[src/rtl/itree_channel_scheduler.sv]
// Shares one isolation-tree evaluator among NUM_CH channels: grant, issue, wait EVAL_LAT, report, repeat.
// Latency: accept T, eval_valid T+1, eval_anomaly sampled T+1+EVAL_LAT, result_valid T+2+EVAL_LAT.
// Backpressure: ch_ready is a one-hot accept strobe only while IDLE. Define ITREE_SCHED_PRIORITY_EN for fixed priority.

module itree_channel_scheduler #(
   parameter int NUM_CH   = 4,
   parameter int DATA_W   = 8,
   parameter int EVAL_LAT = 2,
   parameter int CNT_W    = 8
) (
   input  logic                       clk,
   input  logic                       reset,
   input  logic [NUM_CH-1:0]          ch_valid,
   input  logic [NUM_CH*DATA_W-1:0]   ch_data,
   output logic [NUM_CH-1:0]          ch_ready,
   output logic [DATA_W-1:0]          eval_data,
   output logic                       eval_valid,
   input  logic                       eval_anomaly,
   output logic                       result_valid,
   output logic [$clog2(NUM_CH)-1:0]  result_ch,
   output logic                       result_anomaly,
   output logic [NUM_CH-1:0]          ch_alarm,
   input  logic [NUM_CH-1:0]          alarm_clear,
   output logic [CNT_W-1:0]           anomaly_count,
   output logic                       busy
);

   localparam int CH_W  = $clog2(NUM_CH);
   localparam int LAT_W = $clog2(EVAL_LAT + 1);

   typedef enum logic [1:0] {
      S_IDLE   = 2'd0,
      S_ISSUE  = 2'd1,
      S_WAIT   = 2'd2,
      S_REPORT = 2'd3
   } state_t;

   state_t              state_q;
   logic [CH_W-1:0]     rr_ptr_q;
   logic [LAT_W-1:0]    lat_q;
   logic [CH_W-1:0]     ch_q;
   logic [DATA_W-1:0]   eval_data_q;
   logic                eval_valid_q;
   logic                result_valid_q;
   logic [CH_W-1:0]     result_ch_q;
   logic                result_anomaly_q;
   logic [NUM_CH-1:0]   alarm_q;
   logic [NUM_CH-1:0]   alarm_d;
   logic [CNT_W-1:0]    count_q;
   logic [CNT_W-1:0]    count_d;

   logic                grant_found;
   logic [CH_W-1:0]     grant_idx;
   logic                report_hit;

   // Channel index base+off folded back into 0..NUM_CH-1 (off < NUM_CH, base < NUM_CH).
   function automatic int wrap_add(input int base, input int off);
      int s;
      s = base + off;
      if (s >= NUM_CH) s = s - NUM_CH;
      return s;
   endfunction

   // Find the first valid channel searching upward from rr_ptr; in the priority build rr_ptr stays 0,
   // so the same search degenerates to lowest-index-wins. Iterating downward lets the smallest offset win.
   always_comb begin
      grant_found = 1'b0;
      grant_idx   = '0;
      for (int i = NUM_CH - 1; i >= 0; i--) begin
         if (ch_valid[wrap_add(int'(rr_ptr_q), i)]) begin
            grant_found = 1'b1;
            grant_idx   = CH_W'(wrap_add(int'(rr_ptr_q), i));
         end
      end
   end

   // Accept strobe: one-hot on the granted channel, only while idle and only when that channel is valid.
   always_comb begin
      ch_ready = '0;
      for (int i = 0; i < NUM_CH; i++) begin
         ch_ready[i] = (state_q == S_IDLE) && grant_found && (grant_idx == CH_W'(i));
      end
   end

`ifndef ITREE_SCHED_PRIORITY_EN
   logic [CH_W-1:0] rr_next;

   // Pointer moves to the channel after the one just granted, wrapping at NUM_CH-1.
   always_comb begin
      rr_next = '0;
      if (grant_idx != CH_W'(NUM_CH - 1)) rr_next = grant_idx + CH_W'(1);
   end
`endif

   assign report_hit = (state_q == S_REPORT) && result_anomaly_q;

   // Sticky alarms and saturating anomaly counter; a report set beats a same-cycle clear.
   always_comb begin
      alarm_d = alarm_q & ~alarm_clear;
      count_d = count_q;
      if (report_hit) begin
         alarm_d[result_ch_q] = 1'b1;
         if (count_q != {CNT_W{1'b1}}) count_d = count_q + CNT_W'(1);
      end
   end

   // Sequencer: IDLE -> ISSUE -> WAIT (EVAL_LAT cycles from the pulse) -> REPORT, all outputs registered.
   always_ff @(posedge clk) begin
      if (reset) begin
         state_q          <= S_IDLE;
         rr_ptr_q         <= '0;
         lat_q            <= '0;
         ch_q             <= '0;
         eval_data_q      <= '0;
         eval_valid_q     <= 1'b0;
         result_valid_q   <= 1'b0;
         result_ch_q      <= '0;
         result_anomaly_q <= 1'b0;
         alarm_q          <= '0;
         count_q          <= '0;
      end else begin
         eval_valid_q   <= 1'b0;
         result_valid_q <= 1'b0;
         alarm_q        <= alarm_d;
         count_q        <= count_d;
         case (state_q)
            S_IDLE: begin
               if (grant_found) begin
                  eval_data_q  <= ch_data[grant_idx*DATA_W +: DATA_W];
                  ch_q         <= grant_idx;
`ifdef ITREE_SCHED_PRIORITY_EN
                  rr_ptr_q     <= '0;
`else
                  rr_ptr_q     <= rr_next;
`endif
                  eval_valid_q <= 1'b1;
                  state_q      <= S_ISSUE;
               end
            end
            S_ISSUE: begin
               lat_q   <= LAT_W'(1);
               state_q <= S_WAIT;
            end
            S_WAIT: begin
               if (lat_q == LAT_W'(EVAL_LAT)) begin
                  result_anomaly_q <= eval_anomaly;
                  result_ch_q      <= ch_q;
                  result_valid_q   <= 1'b1;
                  state_q          <= S_REPORT;
               end else begin
                  lat_q <= lat_q + LAT_W'(1);
               end
            end
            S_REPORT: begin
               state_q <= S_IDLE;
            end
            default: begin
               state_q <= S_IDLE;
            end
         endcase
      end
   end

   assign eval_data      = eval_data_q;
   assign eval_valid     = eval_valid_q;
   assign result_valid   = result_valid_q;
   assign result_ch      = result_ch_q;
   assign result_anomaly = result_anomaly_q;
   assign ch_alarm       = alarm_q;
   assign anomaly_count  = count_q;
   assign busy           = (state_q != S_IDLE);

endmodule

[config.mk]
export PLATFORM = asap7
export DESIGN_NAME = itree_channel_scheduler
export DESIGN_NICKNAME = d
export VERILOG_FILES = /design/src/rtl/itree_channel_scheduler.sv
export SDC_FILE = /design/constraint.sdc
export NUM_CORES = 1
export LEC_CHECK = 0
export BUFFER_PORTS_ARGS = -buffer_cell BUFx2_ASAP7_75t_R
export CAP_MARGIN = 5
export CORE_UTILIZATION = 25
export CORNER = BC
export DETAILED_ROUTE_END_ITERATION = 10
export PLACE_DENSITY = 0.52
export REMOVE_ABC_BUFFERS = 1
export SLEW_MARGIN = 20
export SYNTH_ARGS = -nofsm -noshare
export SYNTH_HDL_FRONTEND = slang
export SYNTH_SLANG_ARGS = --single-unit
[constraint.sdc]
# times in ps, capacitances in fF
create_clock -name clk -period 180 [get_ports clk]
set_input_delay 27 -clock clk [delete_from_list [all_inputs] [get_ports clk]]
set_output_delay 27 -clock clk [all_outputs]
set_load 5 [all_outputs]
== Word-level counts from Yosys, hierarchy flattened ==
Index checks and enable logic that the tools add are counted.

* Equality and inequality tests: 12
* Bitwise operators: 5
* Shift-type cells: 1
* Add/sub/neg operators: 10
* Magnitude comparators: 10
* Reduce and logical (&&, ||, !) cells: 18
* Multiplexer cells: 35

{| class="wikitable"
|+ Operators with widths
! operator !! number
|-
| $lt A32 B4 Y1 const B || 4
|-
| $mux W32 || 4
|-
| $shiftx A32 B6 Y8 || 1
|-
| $mux W2 || 8
|-
| $mux W1 || 15
|-
| $sub A3 B3 Y4 const B || 3
|-
| $eq A2 B2 Y1 const B || 5
|-
| $reduce_and A2 Y1 || 5
|-
| $ge A3 B3 Y1 const B || 3
|-
| $add A8 B1 Y8 const B || 1
|-
| $bmux W1 S2 || 4
|-
| $ne A2 B2 Y1 const B || 4
|-
| $ne A8 B8 Y1 const B || 1
|-
| $pmux W2 S4 || 1
|-
| $logic_and A1 B1 Y1 || 7
|-
| $add A2 B2 Y3 const B || 2
|-
| $add A2 B1 Y2 const B || 2
|-
| $and A4 B4 Y4 || 1
|-
| $eq A2 B1 Y1 const B || 2
|-
| $logic_not A2 Y1 || 2
|-
| $mux W4 || 1
|-
| $not A4 Y4 || 1
|-
| $or A4 B4 Y4 || 1
|-
| $pmux W2 S2 || 1
|-
| 9 further kinds || 12
|}

* Input bits: 43
* Bits in registers: 33

== Logic depth before layout (Yosys ltp) ==
Gate-level depths: netlist of the first run.

* Depth in word-level cells: 12
* Gate-level depth with buffers: 6
* Depth with buffers taken out: 5

== Least setup slack after synthesis of the first run ==
OpenSTA, ideal clock, no wires.

* Path kind: flip-flop to output port
* Start: reg rr_ptr_q[1]
* End: out ch_ready[3]
* Path slack: -25.8 ps
* Buffers on the path: 1
* Data arrival time: 178.8 ps
* Data required time: 153.0 ps
* Cell stages (with the launch flop): 6
* Cells stage by stage: DFFHQNx1 AND2x2 AO21x1 AOI221x1 BUFx6f AND3x1

* Longest elaborated chain between the ends: 12

{| class="wikitable"
|+ RTL lines
! what !! RTL line !! text
|-
| start: declaration || 39 || <nowiki>logic [CH_W-1:0] rr_ptr_q;</nowiki>
|-
| start signal: assignment || 134 || <nowiki>rr_ptr_q <= rr_next;</nowiki>
|-
| $add A2 B2 Y3 || 59 || <nowiki>s = base + off;</nowiki>
|-
| $sub A3 B3 Y4 / $ge A3 B3 Y1 (equally long branches) || 60 || <nowiki>if (s >= NUM_CH) s = s - NUM_CH;</nowiki>
|-
| $mux W32 || 60 ||
|-
| $bmux W1 S2 || 70 || <nowiki>if (ch_valid[wrap_add(int'(rr_ptr_q), i)]) begin</nowiki>
|-
| $mux W1 (not written as such) (2 in series) || 70 ||
|-
| $mux W2 / $mux W1 (equally long branches) (4 in series) || 70 ||
|-
| $eq A2 B2 Y1 / $logic_and A1 B1 Y1 (equally long branches) || 81 || <nowiki>ch_ready[i] = (state_q == S_IDLE) && grant_found && (grant_idx == CH_W'(i));</nowiki>
|-
| $logic_and A1 B1 Y1 * || 81 ||
|-
| end: declaration || 15 || <nowiki>output logic [NUM_CH-1:0] ch_ready,</nowiki>
|}

Every way passes the cells marked *; elsewhere a longest branch is shown, timed or not. The select of a mux whose other input is x is not followed.

== Worst setup path after layout of the first run ==
* Start: reg rr_ptr_q[1]
* End: out ch_ready[0]

* Longest elaborated chain between the ends: 12

{| class="wikitable"
|+ RTL lines
! what !! RTL line
|-
| $add A2 B2 Y3 || 59
|-
| $sub A3 B3 Y4 / $ge A3 B3 Y1 (equally long branches) || 60
|-
| $mux W32 || 60
|-
| $bmux W1 S2 || 70
|-
| $mux W1 (not written as such) (2 in series) || 70
|-
| $mux W2 / $mux W1 (equally long branches) (4 in series) || 70
|-
| $logic_not A2 Y1 / $logic_and A1 B1 Y1 (equally long branches) || 81
|-
| $logic_and A1 B1 Y1 * || 81
|}

Marks and branches as above.

==> flow_metrics.py, run 1 <==
metrics = {
    "status": {
        "status": "finished with violations",
        "violations": "setup timing",
    },
    "sta": {
        "slew_viol_final": 0,
        "period_minus_slack_ps": 229.0,
        "tightest_slew_ps": 66.02,
        "setup_viol": 15,
        "rsz0062_at_grt": "true",
        "slew_headroom_pct": 79.37,
        "clock.fmax_ghz": 4.367,
        "hold_ws_ps": 5.453,
        "timing.final.crit_share_pct": 127.2,
        "skew_ps": 3.846,
        "hold_viol": 0,
        "setup_ws_ps": -48.99,
    },
    "placement": {
        "hpwl_um": 547.1,
        "numPortBuffers": 72,
        "pre_cts_slack_ps": -29.13,
        "gp_congestion": 0.5184,
    },
    "setup_path": {
        "crit_path_max_incr_delay_ps": 55,
        "path_max_fanout": 6,
        "path_common_cell": "BUFx6f",
        "reg2reg_slack_ps": -47,
        "cp_cell_sequence": "AND2x4 -> AO21x1 -> BUFx3 -> AOI221x1 -> BUFx6f -> NOR2x2 -> BUFx6f",
        "cp_top_family": "flip-flops",
        "r2r_end": "eval_data[0]",
        "r2r-start": "rr_ptr_q[1]",
        "start_kind": "flip-flop",
        "critPathBufInv": 3,
        "reg2reg_depth": 10,
        "crit_start": "rr_ptr_q[1]",
        "critPathRequiredTime_ps": 153,
        "endpoint_kind": "output pin",
        "path_class": "flip-flop to output pin",
        "slowest_stage": "DFFHQNx2",
        "cp_data_arrival_time_ps": 202,
    },
    "cells_and_area": {
        "syn2layout_area_growth_pct": 45.36,
        "num-nets-final": 384,
        "n_fill_cell": 575,
        "diodes": 0,
        "drive_above_1_share_pct": 61.70,
    },
    "drt": {
        "vias": 2411,
        "remaining_drc_errors": 0,
        "viasPerCell": 5.740,
        "ant_nets": 0,
        "wl_m4_um": 30,
        "wire_per_inst_um": 1.664,
        "drt-pass1-iter-count": 4,
        "drt_iter0_drc": 46,
        "wl_um": 699,
        "wl_m3_um": 341,
        "drt-m2-wl_um": 279,
    },
    "clocking": {
        "cts_tree": "built",
        "htree_levels": 2,
        "clock_tree.buffer_depth": 2,
        "root_buffer": "BUFx2",
        "clkTransAtPathRegs_ps": 24,
        "cts_buffers": 5,
        "cts_hold_buffers": 0,
        "clk-insertion-delay-late_ps": 38,
        "cts.sinks": 33,
    },
    "floorplanning": {
        "core_sq_um": 111.5,
        "die_w_um": 12.66,
        "dieArea_sq_um": 160.3,
        "start_util_pct": 25.50,
        "rows": 39,
        "ioPinCount": 73,
        "die_y_um": 12.66,
    },
    "power": {
        "p_sw_w": 0.0003891,
        "vdd_drop_max_mv": 7.045,
        "seq_power_share_pct": 31.7,
        "switching_share_pct": 34.70,
        "p_clk_share_pct": 13.7,
        "intPower_w": 0.0007321,
        "p_per_area_nw_per_um2": 27140,
        "leakagePower_nw": 27.46,
        "combPwrFrac_pct": 54.6,
    },
    "hold_path": {
        "min_from": "alarm_clear[2]",
        "hold_path_depth": 3,
        "hold_class": "input port to flip-flop",
        "hold_end": "ch_alarm[2]",
    },
    "logic_synthesis": {
        "syn_avg_cell_area_sq_um": 0.1246,
        "synth_cells": 228,
        "yosysSeqAreaShare_pct": 33.86,
        "synth_cell_types": 33,
        "ys_warn_count": 1,
        "syn_area_sq_um": 28.42,
        "synth_seq_cells": 33,
    },
    "grt": {
        "grt_pass1_wl_um": 1083,
        "grt_max_degree": 17,
        "grt_use_total_pct": 5.200,
        "grt_pass1_vias": 2449,
        "grt_overflow_total": 0,
    },
    "run": {
        "drv_cap": 0,
    },
}
-- cells in the mapped netlist --
cell type   n  share of area (%)
INVx1      39                6.0
DFFHQNx1   33                 34
OA21x2     24                8.6
AND2x2     13                4.0
OA211x2    12                4.9
NOR2x1     11                3.4
AND3x1     10                3.1
OR3x1      10                3.1
AO21x1      9                2.8
BUFx2       8                2.1
NAND2x1     8                2.5
OR3x4       8                3.7
OA31x2      6                4.6
NOR3x1      4                2.3
AND4x2      3                1.2
AO221x1     3                1.5
AOI21x1     3                1.2
XNOR2x2     3                1.7
AND4x1      2               0.72
BUFx3       2               0.62
BUFx6f      2                1.0
OR2x2       2               0.62
OR4x1       2               0.72
OR4x2       2               0.82
AO31x2      1               0.82
AO32x1      1               0.41
AOI221x1    1               0.72
INVx2       1               0.21
NAND3x2     1                1.0
OAI21x1     1               0.41
OR2x4       1               0.41
OR5x1       1               0.41
XOR2x2      1               0.56
-- routing by layer --
layer	up-vias	part of all wire [%]	track usage [%]
M1	999	-	-
M2	1242	40	11.12
M3	105	49	10.35
M4	65	4.3	1.399
M5	0	7.0	2.560
M6	0	0	0
M7	-	0	0
-- timing repair --
action	4_1_cts	5_1_grt
hold endpoints to repair	0	0
cloned	1	0
setup buffers	6	3
pin swaps	10	2
endpoints found under the setup margin	15	19
resized for setup	25	12
-- registers in the layout, indices dropped and copies added, names as in the netlist --
name and count:
eval_valid 1, result_anomaly 1, anomaly_count 8, state_q 2
ch_alarm 4, result_ch 2, eval_data 8, rr_ptr_q 2
lat_q 2, ch_q 2, result_valid 1
-- power by group through the flow --
stage	registers, W	logic [W]	clock network, W
global placement	0.000367	0.000525	0
finish	0.000355	0.000612	0.000153
detailed placement	0.000367	0.000527	0
CTS	0.000357	0.000594	0.000157
floorplan	0.000376	0.000335	0
global route	0.000358	0.000635	0.000163
-- worst reg2reg max path, delay by kind of cell, from the launching register on --
family	cells	stage delay, ps
AOI/OAI and AO/OA	4	73
buffers and inverters	5	72
DFF	1	55
and+or+nand+nor	1	19
-- kinds of logic (layout without fill, tap and decap cells) --
family	count (synthesis)	count (layout)	share of synthesized area, %
flops	33	33	33.86
xor+xnor	4	4	2.258
simple gates	78	78	27.91
buf+inv	52	166	9.903
compound gates	61	61	26.06
-- cells in the final DEF, fill, tap and decap left out, types with 3 or more instances in the layout --
master	instances
BUFx2	75
INVx1	38
BUFx3	33
DFFHQNx1	32
OA21x2	24
BUFx6f	15
AND2x2	12
OA211x2	12
OR3x1	10
AND3x1	10
NOR2x1	9
AO21x1	9
OR3x4	8
NAND2x1	7
OA31x2	6
NOR3x1	3
AND4x2	3
AOI21x1	3
XNOR2x2	3
-- metrics by stage --
stage                     setup TNS, ps  total power (W)  instance area [sq um]  util, %  instances
after floorplan                  -507.3        0.0007111                  27.37        -        216
after global placement           -261.6        0.0008918                  38.68    34.71        404
after detailed placement         -288.3        0.0008940                  38.68    34.71        404
after CTS                        -516.6         0.001108                  40.75    36.56        419
after global routing             -686.1         0.001156                  41.31    37.06        420
final                            -580.7         0.001121                  41.31    37.06        420
-- area by class of cell --
type | count | area, sq um | area share [%]
tap | 78 | 2.274 | 5.507
multi-input combinational | 143 | 16.42 | 39.75
inverter | 40 | 1.793 | 4.342
sequential | 33 | 9.637 | 23.33
clock buffer | 8 | 0.5832 | 1.412
timing repair buffer | 118 | 10.60 | 25.66
-- worst max path at each step --
| stage | cells past startpoint | end |
|---|---|---|
| global route | 7 | ch_ready[0] |
| global placement | 7 | ch_ready[1] |
| finish | 7 | ch_ready[0] |
| detailed placement | 7 | ch_ready[1] |
| floorplan | 5 | eval_data[2] |
| CTS | 7 | ch_ready[1] |
No activity file was read; power rests on OpenSTA's default activity.
==> run 2, diff against run 1 <==
--- a/config.mk
+++ b/config.mk
@@ -7,10 +7,10 @@
 export LEC_CHECK = 0
 export BUFFER_PORTS_ARGS = -buffer_cell BUFx2_ASAP7_75t_R
 export CAP_MARGIN = 5
-export CORE_UTILIZATION = 25
+export CORE_UTILIZATION = 47
 export CORNER = BC
 export DETAILED_ROUTE_END_ITERATION = 10
-export PLACE_DENSITY = 0.52
+export PLACE_DENSITY = 0.82
 export REMOVE_ABC_BUFFERS = 1
 export SLEW_MARGIN = 20
 export SYNTH_ARGS = -nofsm -noshare
==> flow_metrics.py, run 2 (synthesized netlist as in run 1, its figures left out) <==
metrics = {
    "status": {
        "status": "finished with violations",
        "violations": "setup timing",
    },
    "setup_path": {
        "path_common_cell": "BUFx6f",
        "start_kind": "flip-flop",
        "path_max_fanout": 6,
        "crit_end": "ch_ready[0]",
        "r2r-start": "rr_ptr_q[1]",
        "reg2reg_slack_ps": -39,
        "crit_path_max_incr_delay_ps": 55,
        "endpoint_kind": "output pin",
        "r2r_end": "eval_data[2]",
        "cp_num_cells": 7,
        "slowest_stage": "DFFHQNx2",
        "crit_start": "rr_ptr_q[1]",
        "cp_data_arrival_time_ps": 202,
        "reg2reg_depth": 9,
        "critPathRequiredTime_ps": 153,
        "path_class": "flip-flop to output pin",
        "critPathBufInv": 3,
        "cp_cell_sequence": "AND2x4 -> AO21x1 -> BUFx3 -> AOI221x1 -> BUFx6f -> NOR2x2 -> BUFx6f",
        "cp_top_family": "flip-flops",
    },
    "sta": {
        "rsz0062_at_grt": "true",
        "setup_ws_ps": -49.24,
        "setup_viol": 15,
        "hold_viol": 0,
        "timing.final.crit_share_pct": 127.4,
        "hold_ws_ps": 4.692,
        "skew_ps": 2.693,
        "fin_setup_tns_ps": -515.2,
        "slew_viol_final": 0,
        "period_minus_slack_ps": 229.2,
        "clock.fmax_ghz": 4.362,
        "tightest_slew_ps": 79.98,
        "slew_headroom_pct": 75.01,
    },
    "power": {
        "p_clk_share_pct": 14.4,
        "seq_power_share_pct": 32.4,
        "switching_share_pct": 35.14,
        "p_per_area_nw_per_um2": 27840,
        "leakagePower_nw": 27.31,
        "vdd_drop_max_mv": 6.665,
        "combPwrFrac_pct": 53.2,
        "intPower_w": 0.0007235,
        "p_sw_w": 0.0003919,
    },
    "cells_and_area": {
        "final_area_sq_um": 40.07,
        "syn2layout_area_growth_pct": 41.00,
        "final_common_cell": "BUFx2",
        "n_fill_cell": 279,
        "fin_util_pct": 68.63,
        "layout_common_cells": "BUFx2, INVx1, DFFHQNx1, BUFx3, OA21x2",
        "num-nets-final": 379,
        "drive_above_1_share_pct": 61.72,
        "diodes": 0,
    },
    "floorplanning": {
        "start_util_pct": 48.68,
        "core_sq_um": 58.38,
        "rows": 28,
        "dieArea_sq_um": 95.55,
        "ioPinCount": 73,
        "die_w_um": 9.775,
        "die_y_um": 9.775,
    },
    "placement": {
        "place_area_sq_um": 37.37,
        "hpwl_um": 498.8,
        "gp_congestion": 0.5176,
        "numPortBuffers": 72,
    },
    "drt": {
        "drt-m2-wl_um": 230,
        "remaining_drc_errors": 0,
        "wire_per_inst_um": 1.690,
        "wl_m4_um": 52,
        "vias": 2486,
        "routed.top_layer": "M5",
        "drt_iter0_drc": 37,
        "ant_nets": 0,
        "viasPerCell": 6.326,
        "wl_um": 664,
        "wl_m3_um": 314,
        "drt-pass1-iter-count": 3,
    },
    "clocking": {
        "cts_buffers": 5,
        "cts_tree": "built",
        "clk-insertion-delay-late_ps": 38,
        "clkTransAtPathRegs_ps": 24,
        "cts.sinks": 33,
        "htree_levels": 2,
        "clock_tree.buffer_depth": 2,
        "root_buffer": "BUFx2",
    },
    "grt": {
        "grt_use_total_pct": 8.388,
        "grt_pass1_wl_um": 1048,
        "grt_max_degree": 15,
        "grt_overflow_total": 0,
        "grt_pass1_vias": 2474,
    },
    "hold_path": {
        "hold_class": "input port to flip-flop",
    },
    "run": {
        "drv_cap": 0,
    },
}
[run 2: how the worst min path moves through the flow]
stage | from | slack [ps] | to | depth (start not counted)
after global placement | anomaly_count[7] | 46 | anomaly_count[7] | 2
after floorplan | reset | 22 | anomaly_count[7] | 1
final | alarm_clear[2] | 5 | ch_alarm[2] | 3
after global routing | alarm_clear[3] | 3 | ch_alarm[3] | 3
after CTS | alarm_clear[2] | 4 | ch_alarm[2] | 3
after detailed placement | anomaly_count[7] | 46 | anomaly_count[7] | 2
[run 2: cell type report]
type / instances / area, sq um / area share, %
Clock buffer: 7 / 0.5540 / 1.383
Clock inverter: 1 / 0.07290 / 0.1820
Inverter: 40 / 1.793 / 4.476
Multi-Input combinational cell: 143 / 16.42 / 40.98
Sequential cell: 33 / 9.667 / 24.13
Tap cell: 56 / 1.633 / 4.076
Timing Repair Buffer: 113 / 9.929 / 24.78
[run 2: worst reg2reg max path, stage delays in order (launching register included)]
cell	delay, ps
DFFHQNx2	55
AND2x4	21
AO21x1	17
BUFx3	14
AOI221x1	16
BUFx6f	18
BUFx3	15
BUFx6f	15
OR3x4	16
AND4x2	25
[run 2: metal layers]
| layer | vias to the layer above | global-route usage [%] |
|---|---|---|
| M5 | 0 | 6.157 |
| M6 | 0 | 0 |
| M2 | 1266 | 16.26 |
| M3 | 162 | 16.45 |
| M4 | 69 | 2.346 |
| M7 | - | 0 |
| M1 | 989 | - |
[run 2: metrics by stage]
step / total power (W) / setup WS, ps / cells
after floorplan: 0.0007111 / -41.66 / 216
after global placement: 0.0008795 / -23.68 / 377
after detailed placement: 0.0008841 / -24.97 / 377
after CTS: 0.001079 / -48.97 / 392
after global routing: 0.001145 / -56.79 / 393
final: 0.001115 / -49.24 / 393
[run 2: power by group through the flow]
stage | clock [W] | sequential [W] | combinational (W)
3_5_place_dp | 0 | 0.000369 | 0.000515
3_3_place_gp | 0 | 0.000368 | 0.000511
4_1_cts | 0.000160 | 0.000360 | 0.000559
6_report | 0.000160 | 0.000361 | 0.000594
2_1_floorplan | 0 | 0.000376 | 0.000335
5_1_grt | 0.000169 | 0.000363 | 0.000613
[run 2: timing repair]
| action | CTS | global route |
|---|---|---|
| gates resized for setup | 21 | 23 |
| cloned | 0 | 1 |
| hold buffers | 0 | 0 |
| pin swaps | 9 | 4 |
| setup endpoints to repair | 18 | 25 |
| setup buffers | 7 | 3 |
==> run 3, diff against run 2 <==
--- a/config.mk
+++ b/config.mk
@@ -7,10 +7,11 @@
 export LEC_CHECK = 0
 export BUFFER_PORTS_ARGS = -buffer_cell BUFx2_ASAP7_75t_R
 export CAP_MARGIN = 5
-export CORE_UTILIZATION = 47
+export CORE_UTILIZATION = 55
 export CORNER = BC
+export CTS_BUF_LIST = BUFx8_ASAP7_75t_R BUFx16f_ASAP7_75t_R
 export DETAILED_ROUTE_END_ITERATION = 10
-export PLACE_DENSITY = 0.82
+export PLACE_DENSITY = 0.9
 export REMOVE_ABC_BUFFERS = 1
 export SLEW_MARGIN = 20
 export SYNTH_ARGS = -nofsm -noshare
==> constraint.sdc (replaced) <==
# times in ps, capacitances in fF
create_clock -name clk -period 280 [get_ports clk]
set_input_delay 42 -clock clk [delete_from_list [all_inputs] [get_ports clk]]
set_output_delay 42 -clock clk [all_outputs]
set_load 5 [all_outputs]
==> flow_metrics.py, run 3 (synthesized netlist as in run 1, its figures left out) <==
metrics = {
    "status": {
        "status": "completed",
    },
    "drt": {
        "wire_per_inst_um": 1.653,
        "viasPerCell": 6.525,
        "drt-pass1-iter-count": 4,
        "wl_m3_um": 274,
        "ant_nets": 0,
        "wl_m4_um": 46,
        "remaining_drc_errors": 0,
        "wl_um": 585,
        "vias": 2310,
        "drt-m2-wl_um": 204,
        "drt_iter0_drc": 42,
    },
    "floorplanning": {
        "die_w_um": 9.187,
        "die_y_um": 9.187,
        "dieArea_sq_um": 84.40,
        "ioPinCount": 73,
        "core_sq_um": 50.04,
        "start_util_pct": 56.79,
        "rows": 26,
    },
    "cells_and_area": {
        "layout_common_cells": "BUFx2, INVx1, DFFHQNx1, OA21x2, AND2x2",
        "seq_area_sq_um": 9.623,
        "n_fill_cell": 264,
        "final_common_cell": "BUFx2",
        "multi_input_area_sq_um": 15.98,
        "final_area_sq_um": 35.82,
        "diodes": 0,
        "syn2layout_area_growth_pct": 26.07,
        "fin_util_pct": 71.59,
        "drive_above_1_share_pct": 53.97,
        "num-nets-final": 344,
    },
    "sta": {
        "timing.final.crit_share_pct": 93.81,
        "hold_viol": 0,
        "clock.fmax_ghz": 3.807,
        "skew_ps": 2.138,
        "rsz0062_at_grt": "false",
        "tightest_slew_ps": 92.29,
        "slew_headroom_pct": 71.16,
        "fin_setup_tns_ps": 0,
        "slew_viol_final": 0,
        "setup_viol": 0,
        "period_minus_slack_ps": 262.7,
    },
    "clocking": {
        "cts_setup_buffers": 0,
        "htree_levels": 2,
        "clk-insertion-delay-late_ps": 36,
        "clock_tree.buffer_depth": 2,
        "cts.sinks": 33,
        "root_buffer": "BUFx8",
        "cts_hold_buffers": 0,
        "cts_tree": "built",
        "clkTransAtPathRegs_ps": 11,
        "post_cts_resized": 0,
        "cts_buffers": 5,
    },
    "placement": {
        "gp_congestion": 0.5105,
        "hpwl_um": 461.8,
        "numPortBuffers": 72,
        "place_area_sq_um": 34.66,
    },
    "setup_path": {
        "endpoint_kind": "output pin",
        "path_max_fanout": 9,
        "start_kind": "flip-flop",
        "path_class": "flip-flop to output pin",
        "cp_data_arrival_time_ps": 221,
        "critPathRequiredTime_ps": 238,
    },
    "grt": {
        "grt_max_degree": 20,
        "grt_pass1_wl_um": 921,
        "grt_overflow_total": 0,
        "grt_pass1_vias": 2200,
        "grt_use_total_pct": 8.338,
    },
    "power": {
        "leakagePower_nw": 22.68,
        "vdd_drop_max_mv": 4.432,
        "p_per_area_nw_per_um2": 19090,
    },
    "hold_path": {
        "hold_class": "input port to flip-flop",
    },
    "run": {
        "drv_cap": 0,
    },
}
[run 3: changes by cell type in the layout (fill, tap and decap cells not counted), sizes merged]
cell	previous run	this run
BUF	120	84
INV	41	42
[run 3: area by class of cell]
cell class              instances  share of cell area (%)
clock buffers                   6                   2.930
multi-input cells             143                   44.61
flip-flops and latches         33                   26.86
well taps                      52                   4.233
inverters                      40                   4.925
repair buffers                 78                   16.12
clock inverters                 2                  0.3256
[run 3: final timing paths]
check | cells past startpoint | end | from | slack (ps)
max reg2reg | 6 | eval_data[3] | rr_ptr_q[1] | 53
min | 2 | anomaly_count[7] | reset | 24
max | 5 | ch_ready[3] | rr_ptr_q[1] | 17
min reg2reg | 1 | anomaly_count[7] | anomaly_count[7] | 39
[run 3: report_power, final]
part	switching [W]	internal, W	total, W
clock network	0.0000662	0.0000993	0.000165
logic	0.000147	0.000139	0.000285
registers	0.0000157	0.000217	0.000233
total	0.000229	0.000455	0.000684
[run 3: layer usage]
| layer | track usage (%) | up-vias | part of all wire (%) |
|---|---|---|---|
| M1 | - | 920 | - |
| M2 | 16.29 | 1180 | 35 |
| M3 | 16.04 | 145 | 47 |
| M4 | 2.490 | 65 | 7.9 |
| M5 | 6.206 | 0 | 10 |
| M6 | 0 | 0 | 0 |
| M7 | 0 | - | 0 |
[run 3: stage by stage]
step | hold slack (ps) | cells | power (W) | setup WS (ps)
detailed placement | 38.82 | 346 | 0.0005227 | 40.79
global placement | 38.60 | 346 | 0.0005202 | 41.82
CTS | 23.79 | 354 | 0.0006847 | 18.20
floorplan | 36.73 | 216 | 0.0004572 | 49.64
finish | 23.77 | 354 | 0.0006837 | 17.33
global route | 24.67 | 354 | 0.0007003 | 11.65
[run 3: critical path, stage by stage, from the launching register on]
cell and delay, ps:
DFFHQNx1 51, INVx2 17, AO21x1 21, AOI221x1 46
AND3x1 27, BUFx2 20
